File: src/rtl/uart_transmitter_fifo_param.sv
// Buffered serial transmitter: a power-of-two TX FIFO feeding a framing FSM
// with run-time parity, stop-bit and baud-divisor selection latched per frame.
module uart_transmitter_fifo_param #(
    parameter int DATA_WIDTH = 8,
    parameter int FIFO_DEPTH = 64,
    parameter int BAUD_DIV_0 = 868,
    parameter int BAUD_DIV_1 = 434,
    parameter int BAUD_DIV_2 = 217,
    parameter int BAUD_DIV_3 = 109
) (
    input  logic                          clock,
    input  logic                          reset,
    input  logic [DATA_WIDTH-1:0]         data_in,
    input  logic                          write_enable,
    input  logic [$clog2(FIFO_DEPTH)-1:0] buffer_full_threshold,
    input  logic [1:0]                    baudrate_select,
    input  logic [1:0]                    parity_mode,
    input  logic                          stop_bits,
    input  logic                          overflow_clear,
    output logic                          buffer_full,
    output logic                          buffer_empty,
    output logic [$clog2(FIFO_DEPTH):0]   buffer_count,
    output logic                          overflow,
    output logic                          busy,
    output logic                          data_out
);

    localparam int AW      = $clog2(FIFO_DEPTH);
    localparam int IW      = $clog2(DATA_WIDTH);
    localparam int MAX_01  = (BAUD_DIV_0 > BAUD_DIV_1) ? BAUD_DIV_0 : BAUD_DIV_1;
    localparam int MAX_23  = (BAUD_DIV_2 > BAUD_DIV_3) ? BAUD_DIV_2 : BAUD_DIV_3;
    localparam int MAX_DIV = (MAX_01 > MAX_23) ? MAX_01 : MAX_23;
    localparam int BW      = $clog2(MAX_DIV);

    localparam logic [AW:0]   DEPTH_C  = (AW+1)'(FIFO_DEPTH);
    localparam logic [IW-1:0] LAST_BIT = IW'(DATA_WIDTH - 1);

    typedef enum logic [2:0] {IDLE, START, DATA, PARITY, STOP} state_t;

    // The bit-period counter runs from DIV-1 down to 0, so it holds DIV-1.
    function automatic logic [BW-1:0] reload_value(input logic [1:0] sel);
        case (sel)
            2'd0:    return BW'(BAUD_DIV_0 - 1);
            2'd1:    return BW'(BAUD_DIV_1 - 1);
            2'd2:    return BW'(BAUD_DIV_2 - 1);
            default: return BW'(BAUD_DIV_3 - 1);
        endcase
    endfunction

    logic [DATA_WIDTH-1:0] mem [FIFO_DEPTH];
    logic [AW-1:0]         wr_ptr;
    logic [AW-1:0]         rd_ptr;
    logic [AW:0]           count;
    logic [AW:0]           count_next;
    logic                  do_write;
    logic                  do_pop;
    logic                  frame_end;
    logic [DATA_WIDTH-1:0] head;

    state_t                state;
    logic [BW-1:0]         baud_cnt;
    logic                  bit_tick;
    logic [IW-1:0]         bit_idx;
    logic                  stop_idx;
    logic [DATA_WIDTH-1:0] shift;
    logic [1:0]            baud_sel_l;
    logic                  par_en;
    logic                  par_bit;
    logic                  two_stop;

    assign head      = mem[rd_ptr];
    assign bit_tick  = (baud_cnt == '0);
    assign frame_end = (state == STOP) && bit_tick && (!two_stop || stop_idx);
    // A new frame starts from IDLE or straight out of the last stop bit.
    assign do_pop    = (count != '0) && ((state == IDLE) || frame_end);
    assign do_write  = write_enable && (count != DEPTH_C);

    always_comb begin
        count_next = count;
        case ({do_write, do_pop})
            2'b10:   count_next = count + 1'b1;
            2'b01:   count_next = count - 1'b1;
            default: count_next = count;
        endcase
    end

    assign buffer_count = count;
    assign buffer_full  = (count >= {1'b0, buffer_full_threshold}) || (count == DEPTH_C);

    always_ff @(posedge clock) begin
        if (do_write) begin
            mem[wr_ptr] <= data_in;
        end
    end

    always_ff @(posedge clock or negedge reset) begin
        if (!reset) begin
            wr_ptr       <= '0;
            rd_ptr       <= '0;
            count        <= '0;
            buffer_empty <= 1'b1;
            overflow     <= 1'b0;
        end else begin
            if (do_write) begin
                wr_ptr <= wr_ptr + 1'b1;
            end
            if (do_pop) begin
                rd_ptr <= rd_ptr + 1'b1;
            end
            count        <= count_next;
            buffer_empty <= (count_next == '0);
            // A dropped write outranks a simultaneous clear.
            if (write_enable && (count == DEPTH_C)) begin
                overflow <= 1'b1;
            end else if (overflow_clear) begin
                overflow <= 1'b0;
            end
        end
    end

    always_ff @(posedge clock or negedge reset) begin
        if (!reset) begin
            state      <= IDLE;
            data_out   <= 1'b1;
            busy       <= 1'b0;
            baud_cnt   <= '0;
            bit_idx    <= '0;
            stop_idx   <= 1'b0;
            shift      <= '0;
            baud_sel_l <= 2'd0;
            par_en     <= 1'b0;
            par_bit    <= 1'b0;
            two_stop   <= 1'b0;
        end else if (do_pop) begin
            state      <= START;
            data_out   <= 1'b0;
            busy       <= 1'b1;
            baud_cnt   <= reload_value(baudrate_select);
            shift      <= head;
            baud_sel_l <= baudrate_select;
            par_en     <= parity_mode[0] ^ parity_mode[1];
            par_bit    <= (^head) ^ parity_mode[1];
            two_stop   <= stop_bits;
        end else if (state != IDLE) begin
            if (!bit_tick) begin
                baud_cnt <= baud_cnt - 1'b1;
            end else begin
                baud_cnt <= reload_value(baud_sel_l);
                case (state)
                    START: begin
                        state    <= DATA;
                        data_out <= shift[0];
                        shift    <= shift >> 1;
                        bit_idx  <= '0;
                    end
                    DATA: begin
                        if (bit_idx == LAST_BIT) begin
                            if (par_en) begin
                                state    <= PARITY;
                                data_out <= par_bit;
                            end else begin
                                state    <= STOP;
                                data_out <= 1'b1;
                                stop_idx <= 1'b0;
                            end
                        end else begin
                            data_out <= shift[0];
                            shift    <= shift >> 1;
                            bit_idx  <= bit_idx + 1'b1;
                        end
                    end
                    PARITY: begin
                        state    <= STOP;
                        data_out <= 1'b1;
                        stop_idx <= 1'b0;
                    end
                    STOP: begin
                        if (!frame_end) begin
                            stop_idx <= 1'b1;
                        end else begin
                            state <= IDLE;
                            busy  <= 1'b0;
                        end
                    end
                    default: begin
                        state    <= IDLE;
                        data_out <= 1'b1;
                        busy     <= 1'b0;
                    end
                endcase
            end
        end
    end

endmodule
File: config.mk
export PLATFORM = ihp-sg13g2
export DESIGN_NAME = uart_transmitter_fifo_param
export DESIGN_NICKNAME = d
export VERILOG_FILES = /design/src/rtl/uart_transmitter_fifo_param.sv
export SDC_FILE = /design/constraint.sdc
export NUM_CORES = 1
export LEC_CHECK = 0
export ABC_AREA = 1
export ABC_CLOCK_PERIOD_IN_PS = 2100
export CAP_MARGIN = 20
export CORE_AREA = 18 18 466 469
export CTS_BUF_LIST = sg13g2_buf_4 sg13g2_buf_8
export CTS_CLUSTER_DIAMETER = 40
export DETAILED_ROUTE_END_ITERATION = 8
export DIE_AREA = 0 0 484 487
export DONT_BUFFER_PORTS = 1
export PLACE_DENSITY = 0.46
export REMOVE_ABC_BUFFERS = 1
export SLEW_MARGIN = 5
export SYNTH_ARGS = -nofsm -noshare
export SYNTH_HDL_FRONTEND = slang
export SYNTH_SLANG_ARGS = --single-unit
File: constraint.sdc
create_clock -name clock -period 2.1 [get_ports clock]
set_clock_uncertainty 0.2 [all_clocks]
set_input_delay 0 -clock clock [delete_from_list [all_inputs] [get_ports clock]]
set_output_delay 0 -clock clock [all_outputs]
set_load 0.01 [all_outputs]
After elaboration in Yosys (flattened, before gate mapping):

Memory sizes are Yosys's and may differ from the RTL's.
Cells that the tools add are included.

* bits in registers: 53
* bits in writable memories: 512
* input bits: 23
* output and inout bits: 12
* memories: 1

* $add $sub $neg: 6
* $lt $le $gt $ge: 1
* eq/ne operators: 22
* mux-type cells: 39
* bitwise operators: 3
* reductions and logical operators: 30

Memory list
* mem: words 64, bits a word 8, rd ports 1, clocked after Yosys merged registers in 0, write ports 1, RTL line 50 `logic [DATA_WIDTH-1:0] mem [FIFO_DEPTH];`

Operator list (count)
* 10-bit one-hot mux with 3 select lines: 2
* 8-bit 2-to-1 mux: 4
* 10-bit 2-to-1 mux: 3
* 3-bit 2-to-1 mux: 7
* 1-bit 2-to-1 mux: 16
* 8-bit one-hot mux with 2 select lines: 1
* 7-bit one-hot mux with 2 select lines: 1
* 6-bit by 1-bit adder with 6-bit output, second input constant: 2
* 3-bit one-hot mux with 4 select lines: 1
* 4-bit AND reduction: 3
* 10-bit logical NOT: 1
* 2-bit inequality test, second input constant: 5
* 10-bit by 1-bit subtractor with 10-bit output, second input constant: 1
* 3-bit inequality test, second input constant: 3
* 3-bit nonzero test: 3
* 2-bit nonzero test: 4
* 8-bit parity: 1
* 7-bit by 1-bit adder with 7-bit output, second input constant: 1
* 7-bit == test, second input constant: 1
* 7-bit by 6-bit >= comparator with 1-bit output: 1
* 7-bit logical NOT: 1
* 7-bit inequality test, second input constant: 1
* 7-bit AND reduction: 1
* 7-bit nonzero test: 1
* 21 further kinds: 36

Longest topological paths before layout:

Gate-level depths: netlist of the first run.

* depth after elaboration: 8
* gate-level depth with buffers: 20
* gate-level depth less buffers: 17

Least setup slack after synthesis of the first run:

No wires, ideal clock.

* kind: flip-flop to flip-flop
* from: register baud_cnt[0]
* to: register buffer_empty
* library setup time: 0.119 ns
* data arrival time: 1.639 ns
* required time: 1.781 ns
* path slack: 0.142 ns
* cell stages (with the launch flop): 20
* clock period less this slack: 1.958 ns
* path through: dfrbpq_1 nor2_2 nand4_1 buf_4 nor4_2 nand4_1 nand2_2 buf_8 nand3_1 buf_4 nand2_2 nand2_2 nor2_2 nand3_1 nand2_2 nand3_1 nand2_2 nand2_2 nor2_2 nand2_2

* word-level cells in the longest chain between the ends: 8

Ends and longest elaborated chain
* start, declared: RTL line 61 `logic [BW-1:0] baud_cnt;`
* start signal, assigned: RTL line 138 `baud_cnt <= reload_value(baudrate_select);`
* start signal, assigned: RTL line 146 `baud_cnt <= baud_cnt - 1'b1;`
* start signal, assigned: RTL line 148 `baud_cnt <= reload_value(baud_sel_l);`
* 10-bit logical NOT *: RTL line 72 `assign bit_tick = (baud_cnt == '0);`
* 1-bit logical AND * (2 in series): RTL line 73 `assign frame_end = (state == STOP) && bit_tick && (!two_stop || stop_idx);`
* 1-bit logical OR *: RTL line 75 `assign do_pop = (count != '0) && ((state == IDLE) || frame_end);`
* 1-bit logical AND *: RTL line 75
* 2-bit by 1-bit == test with 1-bit output or 2-bit == test (tied branches): RTL line 80 `case ({do_write, do_pop})`
* 7-bit one-hot mux with 2 select lines *: RTL line 80
* 7-bit logical NOT *: RTL line 111 `buffer_empty <= (count_next == '0);`
* end signal, assigned: RTL line 111
* end, declared: RTL line 21 `output logic buffer_empty,`

Mark *: on every way between the ends. The rest lies on a longest branch, timed or not.
A chain may end at the register's enable or synchronous reset.

Worst setup path in the final report of the first run:

* from: register rd_ptr[2]
* to: register par_bit

* word-level cells in the longest chain between the ends: 3

Ends and longest elaborated chain
* start, declared: RTL line 52 `logic [AW-1:0] rd_ptr;`
* start signal, assigned: RTL line 108 `rd_ptr <= rd_ptr + 1'b1;`
* memory 64 x 8 bit
* 8-bit parity: RTL line 142 `par_bit <= (^head) ^ parity_mode[1];`
* 1-bit XOR: RTL line 142
* end signal, assigned: RTL line 142
* end, declared: RTL line 68 `logic par_bit;`

No other way between the ends.

==> impl_metrics.yaml, run 1 <==
sta:
  fmax_mhz: 437
  drv_fanout: 1
  post-route-period-util: 1.09
  holdWs_ns: -0.482
  setup_viol_count_final: 3
  hold_viol_final: 1
  rsz0062_at_grt: "yes"
  worstMarginPinSlew_ns: 0.441
  timing.final.crit_period_ns: 2.29
  final.setup.worst_slack_ns: -0.186
  drv_slew: 0
  max_slew_margin: 0.824
setup_path:
  crit_buf_inv: 3
  crit_required_ns: 2.23
  end_kind: "flop"
  start_kind: "flop"
  reg2reg_depth: 17
  rrSetupSlack_ns: -0.19
  startpoint: "rd_ptr[2]"
  critPathMaxStageDelay_ns: 0.30
  arrival_ns: 2.42
  crit_top_cell: "nand3_1"
  crit_cells: 17
  critPathCapture: "par_bit"
  critPathKind: "flop to flop"
  path_cells: "inv_1, buf_8, buf_4, a21oi_1, nand3_1, nand3_1, nand3_1, nand3_1, nand2_2, xnor2_1, nand2b_1, nand2_2, nand2b_1, nand2_1, nand2_1, nand3_1, nand2_1"
  crit_family: "simple AND/OR/NAND/NOR gates"
  timing.rr.end: "par_bit"
  path_max_fanout: 6
  r2r-start: "rd_ptr[2]"
  cpMaxStageDelayCell: "dfrbpq_1"
grt:
  grt_antenna_before_repair: 0
  gr-total-overflow: 0
  grt_usage: 0.0669
  grt_pass1_wl_um: 181000
  grt_max_degree: 54
  grt_pass1_vias: 24700
routing:
  drtPass1Iterations: 5
  metal2_length_um: 62300
  wirelength_um: 123000
  drt_iter0_drc: 1023
  ant_nets: 0
  metal3_length_um: 58500
  vias_per_cell: 5.51
  wire_per_inst_um: 28.4
  drc: 0
  highest_layer: "Metal5"
  wl_metal4_um: 2370
  num_vias: 23900
logic_synthesis:
  syn_area_mm2: 0.0499
  seq_area_frac_synth: 0.554
  yosysWarningCount: 1
  synth.ff_latch_count: 565
  syn_inst: 3195
  syn_avg_cell_area_um2: 15.6
  synthDistinctLibCells: 32
layout:
  diodes: 0
  final_cell_mix: "nand2_1, dfrbpq_1, o21ai_1"
  design_area_mm2: 0.0651
  drive_gt1_frac: 0.156
  layout.area.seq_mm2: 0.0277
  post-route-util: 0.323
  n_fill_cell: 13300
  multi_input_area_mm2: 0.0192
  final_common_cell: "nand2_1"
  fin_nets: 4260
  areaGrowthSynthToFinish_pct: 30.3
status:
  status: "finished, violations left"
  failed_checks: "negative hold slack, max-fanout violations, negative setup slack"
place:
  dp_hpwl_um: 92900
  io_buffers: 0
  placed_area_mm2: 0.0581
  gp_congestion: 0.461
clocking:
  cts_buffer_depth: 4
  numCtsBuffers: 191
  clock-sinks: 565
  path_clk_slew_ns: 0.03
  cts-root-buf: "buf_8"
  h-tree-depth: 5
  clock_latency_ns: 0.46
  cts_tree: "built"
floorplanning:
  io_pins: 35
  die_h_um: 487
  tapCellCount: 0
  die-width_um: 484
  start_util: 0.248
  num_rows: 119
  core_area_mm2: 0.201
  die_area_mm2: 0.236
min_path:
  min_path_type: "input pin to flop"
job:
  drv_cap: 0
power:
  p_per_area_mw_per_mm2: 750
  vdd_drop_max_mv: 22.5
  p_leak_nw: 8870
metal layers:
metal   vias up  global-route usage
Metal4        4            0.000918
Metal3      290               0.118
Metal1    12800                   -
Metal2    10900               0.152
Metal5        -                   0
final cells by class:
class	count	share of cell area
clock buffers	224	0.0812
tie cells	512	0.0571
flip-flops and latches	565	0.425
repair buffers	662	0.125
inverters	85	0.00784
multi-input cells	2220	0.295
clock inverters	75	0.00817
synth_stat cells:
library cell    n  area (um^2)
tiehi           1         7.26
nand4_1         4         43.5
nor2_1         52          377
a21oi_2         1         14.5
mux2_1          2         36.3
nand3b_1        2         25.4
nand2_2        12          131
nand2b_1      254         2300
inv_1          81          441
xnor2_1        19          276
nor4_2          1         21.8
nor3_1         16          145
o21ai_1       549         4980
xor2_1          1         14.5
buf_4           8          116
inv_2           2         14.5
buf_2         164         1490
inv_4           2         21.8
dfrbpq_1      565        27700
a21oi_1       125         1130
a221oi_1        5         72.6
and3_1          1         12.7
nor4_1          3         32.7
a22oi_1        52          564
nor2_2          8         87.1
buf_8           1         23.6
nand2_1       726         5270
and2_1         10         90.7
nor2b_1         4         36.3
buf_1         151         1100
a21o_1          1         12.7
nand3_1       372         3370
worst min-delay path by stage:
| stage | startpoint | endpoint | slack (ns) | cells past startpoint |
|---|---|---|---|---|
| 3_5_place_dp | write_enable | overflow | -0.08 | 2 |
| 2_1_floorplan | reset | baud_cnt[0] | -0.10 | 0 |
| 5_1_grt | parity_mode[1] | par_bit | -0.57 | 3 |
| 3_3_place_gp | write_enable | overflow | -0.08 | 2 |
| 4_1_cts | parity_mode[1] | par_bit | -0.54 | 3 |
| 6_report | parity_mode[1] | par_bit | -0.48 | 3 |
what timing repair did:
item / 4_1_cts / 5_1_grt
setup endpoints to repair: 4 / 43
gates resized for setup: 46 / 53
hold endpoints to repair: 368 / 2
setup buffers: 11 / 12
hold buffers: 29 / 1
pin swaps: 39 / 37
logic make-up after synthesis:
family | synth area share
muxes | 0.000727
and+or+nand+nor | 0.239
AOI/OAI and AO/OA | 0.136
xor gates and xnor gates | 0.00581
buffers and inverters | 0.0641
other | 0.000145
DFF | 0.554
worst reg2reg max path, stage delays in order (launching register included):
cell,delay (ns)
dfrbpq_1,0.30
inv_1,0.11
buf_8,0.12
buf_4,0.10
a21oi_1,0.08
nand3_1,0.21
nand3_1,0.13
nand3_1,0.17
nand3_1,0.10
nand2_2,0.07
xnor2_1,0.12
nand2b_1,0.11
nand2_2,0.06
nand2b_1,0.11
nand2_1,0.05
nand2_1,0.05
nand3_1,0.05
nand2_1,0.05
power breakdown:
part	internal [mW]	total [mW]	switching, mW
combinational	6.66	14.8	8.16
sequential	20.5	21.9	1.47
clock	7.98	12.0	4.06
state kept, by name, indices dropped and copies added (netlist names), 2 cells and up:
name and count:
mem 512, baud_cnt 10, shift 8, buffer_count 7, rd_ptr 6, wr_ptr 6
bit_idx 3, state 3, baud_sel_l 2
per-stage QoR:
stage / TNS (ns) / power [mW] / instances / setup slack, ns / hold slack (ns)
finish: -0.327 / 48.8 / 4343 / -0.186 / -0.482
detailed placement: -0.418 / 36.1 / 3985 / -0.335 / -0.0780
global route: -1.31 / 51.4 / 4343 / -0.330 / -0.571
global placement: -0.414 / 36.1 / 3985 / -0.370 / -0.0828
CTS: -0.286 / 48.6 / 4324 / -0.166 / -0.538
floorplan: -28.44 / 29.2 / 3382 / -3.30 / -0.103
No activity file was read; power rests on OpenSTA's default activity.
==> run 2: changes to the inputs <==
--- a/config.mk
+++ b/config.mk
@@ -8,13 +8,13 @@
 export ABC_AREA = 1
 export ABC_CLOCK_PERIOD_IN_PS = 2100
 export CAP_MARGIN = 20
-export CORE_AREA = 18 18 466 469
+export CORE_AREA = 20 20 355 358
 export CTS_BUF_LIST = sg13g2_buf_4 sg13g2_buf_8
 export CTS_CLUSTER_DIAMETER = 40
 export DETAILED_ROUTE_END_ITERATION = 8
-export DIE_AREA = 0 0 484 487
+export DIE_AREA = 0 0 375 378
 export DONT_BUFFER_PORTS = 1
-export PLACE_DENSITY = 0.46
+export PLACE_DENSITY = 0.7
 export REMOVE_ABC_BUFFERS = 1
 export SLEW_MARGIN = 5
 export SYNTH_ARGS = -nofsm -noshare
==> run 2 against run 1 <==
Compared with the run above: the run still ends with negative hold slack, max-fanout violations, negative setup slack unresolved; clock power fell by 28%; routed wire length fell by 13%; fmax grew 5.4%; final area fell by 4.6%; utilization increased by 23 points; non-clock buffer count fell by 58; critical endpoint is now shift[0]; highest routed layer unchanged.
==> impl_metrics.yaml, run 2 (same netlist as run 1, synthesis figures left out) <==
place:
  dp_hpwl_um: 80800
  placed_area_mm2: 0.0571
  pre_cts_ws_ns: -0.241
  io_buffers: 0
  gp_congestion: 0.496
  dp_cells: 3928
routing:
  drtPass1Iterations: 5
  metal2_length_um: 53900
  highest_layer: "Metal5"
  wl_metal4_um: 4530
  drc: 0
  metal3_length_um: 49000
  drt_iter0_drc: 1375
  vias_per_cell: 5.70
  num_vias: 24000
  wire_per_inst_um: 25.6
  ant_nets: 0
  wirelength_um: 108000
sta:
  rsz0062_at_grt: "yes"
  worstMarginPinSlew_ns: 0.484
  setup_viol_count_final: 2
  fmax_mhz: 461
  final.setup.worst_slack_ns: -0.0682
  timing.final.crit_period_ns: 2.17
  hold_viol_final: 1
  drv_fanout: 1
  holdWs_ns: -0.438
  max_slew_margin: 0.807
  post-route-period-util: 1.03
  drv_slew: 0
min_path:
  min_path_type: "input pin to flop"
  hold_depth: 3
  min_to: "par_bit"
  holdCritStartpoint: "parity_mode[1]"
clocking:
  clock-sinks: 565
  cts_buffer_depth: 3
  cts_tree: "built"
  cts-root-buf: "buf_8"
  path_clk_slew_ns: 0.03
  clock_latency_ns: 0.40
  numCtsBuffers: 127
  h-tree-depth: 4
setup_path:
  arrival_ns: 2.25
  r2r-start: "rd_ptr[0]"
  timing.rr.end: "shift[0]"
  start_kind: "flop"
  crit_required_ns: 2.18
  critPathKind: "flop to flop"
  end_kind: "flop"
  rrSetupSlack_ns: -0.07
  reg2reg_depth: 18
  path_max_fanout: 8
power:
  vdd_drop_max_mv: 26.4
  p_leak_nw: 3440
  p_per_area_mw_per_mm2: 715
  power_mw: 44.4
layout:
  fin_nets: 4138
  n_fill_cell: 6095
  design_area_mm2: 0.0621
  layout.area.seq_mm2: 0.0277
  top_regs: "mem (512), baud_cnt (10), shift (8)"
  drive_gt1_frac: 0.127
  final_cells: 4200
  multi_input_area_mm2: 0.0191
  largest_register_ffs: 512
  diodes: 0
  areaGrowthSynthToFinish_pct: 24.4
  final_cell_mix: "nand2_1, dfrbpq_1, o21ai_1"
  final_common_cell: "nand2_1"
  largest_register: "mem"
grt:
  grt_pass1_wl_um: 163000
  grt_max_degree: 54
  grt_pass1_vias: 23800
  grt_antenna_before_repair: 0
  gr-total-overflow: 0
  grt_usage: 0.0972
floorplanning:
  start_util: 0.449
  die-width_um: 375
  tapCellCount: 0
  die_h_um: 378
  die_area_mm2: 0.142
  num_rows: 88
  io_pins: 35
  core_area_mm2: 0.111
status:
  status: "finished, violations left"
  failed_checks: "negative hold slack, max-fanout violations, negative setup slack"
job:
  drv_cap: 0
-- run 2: changes by cell type in the layout (fill, tap and decap cells not counted), sizes merged --
cell	previous run	this run
buf	858	728
dlygate4sd2	2	0
dlygate4sd3	26	23
inv	160	152
-- run 2: cell type report --
type,instances,share of cell area
Clock inverter,67,0.00780
Timing Repair Buffer,604,0.114
Tie cell,512,0.0598
Inverter,85,0.00792
Multi-Input combinational cell,2220,0.308
Sequential cell,565,0.446
Clock buffer,147,0.0558
-- run 2: through the flow --
stage / util / setup TNS (ns)
floorplan: - / -28.44
global placement: 0.513 / -0.194
finish: 0.558 / -0.136
global route: 0.558 / -0.531
detailed placement: 0.513 / -0.241
CTS: 0.556 / -0.0152
-- run 2: critical path, stage by stage (launching register included) --
cell and delay, ns:
dfrbpq_2 0.23, nor2_2 0.18, buf_8 0.15, buf_4 0.13
buf_8 0.09, a22oi_1 0.06, nand3_1 0.05, nand3_1 0.17
nand3_1 0.08, nand3_1 0.08, nand2_1 0.07, buf_1 0.07
buf_1 0.06, buf_1 0.06, buf_1 0.06, buf_1 0.06
buf_1 0.08, a21oi_1 0.08, a21oi_1 0.08
-- run 2: per-layer routing --
| metal | up-vias | GRT usage |
|---|---|---|
| Metal1 | 12500 | - |
| Metal2 | 10900 | 0.229 |
| Metal3 | 593 | 0.163 |
| Metal4 | 5 | 0.00324 |
| Metal5 | - | 0 |
-- run 2: how the worst max path moves through the flow --
stage / startpoint / to / slack [ns] / cells after the start
floorplan: rd_ptr[1] / par_bit / -3.30 / 15
global placement: rd_ptr[1] / par_bit / -0.19 / 19
detailed placement: rd_ptr[0] / par_bit / -0.24 / 20
CTS: rd_ptr[0] / par_bit / -0.02 / 17
global route: rd_ptr[0] / par_bit / -0.22 / 18
finish: rd_ptr[0] / shift[0] / -0.07 / 18
-- run 2: report_power, final --
part	switching (mW)	internal, mW	total, mW
registers	1.48	20.4	21.9
clock network	3.35	5.28	8.63
logic	7.59	6.27	13.9
-- run 2: repair_timing --
item                       in CTS  in global routing
setup endpoints to repair       2                 37
setup buffers                  17                 11
pin swaps                      27                 22
hold endpoints to repair      237                  2
gates resized for setup        37                 32
cloned                          0                  0
hold buffers                   23                  1
==> run 3: changes to the inputs <==
--- a/config.mk
+++ b/config.mk
@@ -15,6 +15,7 @@
 export DIE_AREA = 0 0 375 378
 export DONT_BUFFER_PORTS = 1
 export PLACE_DENSITY = 0.7
+export RECOVER_POWER = 50
 export REMOVE_ABC_BUFFERS = 1
 export SLEW_MARGIN = 5
 export SYNTH_ARGS = -nofsm -noshare
==> run 3 against run 2 <==
Compared with the run above: the flow still finishes with violations (negative hold slack, max-fanout violations, negative setup slack); sequential share of layout area increased by 0.090 points; final area decreased by 0.20%; worst hold slack about the same; critical path type unchanged; largest power group unchanged.
==> impl_metrics.yaml, run 3 (same netlist as run 1, synthesis figures left out) <==
layout:
  post-route-util: 0.557
  final_cell_mix: "nand2_1, dfrbpq_1, o21ai_1"
  diodes: 0
  multi_input_area_mm2: 0.0191
  fin_nets: 4138
  final_common_cell: "nand2_1"
  largest_register_ffs: 512
  areaGrowthSynthToFinish_pct: 24.1
  top_regs: "mem (512), baud_cnt (10), shift (8)"
  layout.area.seq_mm2: 0.0277
  drive_gt1_frac: 0.125
  n_fill_cell: 6109
  largest_register: "mem"
clocking:
  path_clk_slew_ns: 0.03
  cts_buffer_depth: 3
  numCtsBuffers: 127
  cts-root-buf: "buf_8"
  clock-sinks: 565
  clock_latency_ns: 0.40
  cts_tree: "built"
  h-tree-depth: 4
grt:
  grt_usage: 0.0972
  grt_antenna_before_repair: 0
  groute.layer.metal2.usage: 0.229
  grt_pass1_vias: 23800
  grt_max_degree: 54
  metal4_usage: 0.00324
  gr-total-overflow: 0
  use_metal3: 0.163
  grt.busiest_layer: "Metal2"
  grt_pass1_wl_um: 163000
setup_path:
  crit_required_ns: 2.17
  path_max_fanout: 3
  critPathKind: "flop to flop"
  critPathMaxStageDelay_ns: 0.22
  cpMaxStageDelayCell: "nor4_1"
  start_kind: "flop"
  path_cells: "nor2_1, nand4_1, nor4_1, nand4_1, nand2_1, buf_1, buf_1, nand4_1, nand2_2, buf_1, xnor2_1, a21oi_1, nor2_1, nand2_1, nor2_2, nand2_2"
  end_kind: "flop"
  arrival_ns: 2.26
floorplanning:
  die_h_um: 378
  tapCellCount: 0
  start_util: 0.449
  die-width_um: 375
  io_pins: 35
  die_area_mm2: 0.142
  core_area_mm2: 0.111
  num_rows: 88
sta:
  rsz0062_at_grt: "yes"
  hold_viol_final: 1
  drv_slew: 0
  fmax_mhz: 457
  setup_viol_count_final: 22
  holdWs_ns: -0.438
  drv_fanout: 1
  final.setup.worst_slack_ns: -0.0902
  post-route-period-util: 1.04
  timing.final.crit_period_ns: 2.19
  worstMarginPinSlew_ns: 0.506
  max_slew_margin: 0.798
routing:
  wirelength_um: 108000
  wire_per_inst_um: 25.6
  vias_per_cell: 5.69
  drc: 0
  drtPass1Iterations: 5
  ant_nets: 0
  drt_iter0_drc: 1353
  num_vias: 23900
job:
  drv_cap: 0
place:
  dp_hpwl_um: 80800
  io_buffers: 0
  gp_congestion: 0.496
status:
  status: "finished, violations left"
  failed_checks: "negative hold slack, max-fanout violations, negative setup slack"
min_path:
  min_path_type: "input pin to flop"
power:
  power_mw: 44.4
  vdd_drop_max_mv: 26.5
  p_leak_nw: 3440
  p_per_area_mw_per_mm2: 716
-- run 3: cell count changes in the layout (fill, tap and decap cells not counted), moves of 3 or more --
cell	previous run	this run
buf_1	290	295
buf_2	140	143
nor2_1	47	50
buf_8	235	231
buf_4	51	47
nor2_2	13	10
-- run 3: metal layers --
metal / routed length (um) / part of all wire
Metal2: 54100 / 0.50
Metal3: 49000 / 0.45
Metal4: 4470 / 0.041
Metal5: 66 / 0.00061
-- run 3: final timing paths --
kind	from	to	slack [ns]	cells past startpoint
min in group asynchronous	reset	shift[2]	0.18	2
worst min-delay path	parity_mode[1]	par_bit	-0.44	3
max in group asynchronous	reset	bit_idx[2]	0.90	4
worst max register to register	baud_cnt[1]	buffer_empty	-0.09	16
worst max-delay path	baud_cnt[1]	buffer_empty	-0.09	16
worst min register to register	mem[36][4]	mem[36][4]	0.08	2
-- run 3: final cells by class --
cell class              instances  share of cell area
clock buffers                 147              0.0559
clock inverters                67             0.00782
inverters                      85             0.00793
multi-input cells            2220               0.308
flip-flops and latches        565               0.447
tie cells                     512              0.0600
repair buffers                604               0.113
-- run 3: power by group --
| part | total, mW | internal (mW) | switching [mW] |
|---|---|---|---|
| Combinational | 13.8 | 6.24 | 7.59 |
| Clock | 8.63 | 5.28 | 3.35 |
| Sequential | 21.9 | 20.4 | 1.47 |
-- run 3: critical path, delay by kind of cell (launching register included) --
| family | cells | cell delay (ns) |
|---|---|---|
| xor+xnor | 1 | 0.09 |
| buf+inv | 3 | 0.28 |
| flops | 1 | 0.18 |
| simple gates | 11 | 1.21 |
| compound gates | 1 | 0.10 |
-- run 3: repair_timing --
item	4_1_cts	5_1_grt
hold buffers	23	1
endpoints found under the hold margin	237	2
pin swaps	27	22
setup endpoints to repair	2	37
gates resized for setup	37	32
setup buffers	17	11
-- run 3: metrics by stage --
step                TNS, ns  area [um^2]  cells  worst slack (ns)
finish               -0.611        62000   4200           -0.0902
global placement     -0.194        57100   3927            -0.194
CTS                 -0.0152        61900   4181           -0.0152
global route         -36.23        62000   4200            -0.223
detailed placement   -0.241        57100   3928            -0.241
floorplan            -28.44        50900   3382             -3.30
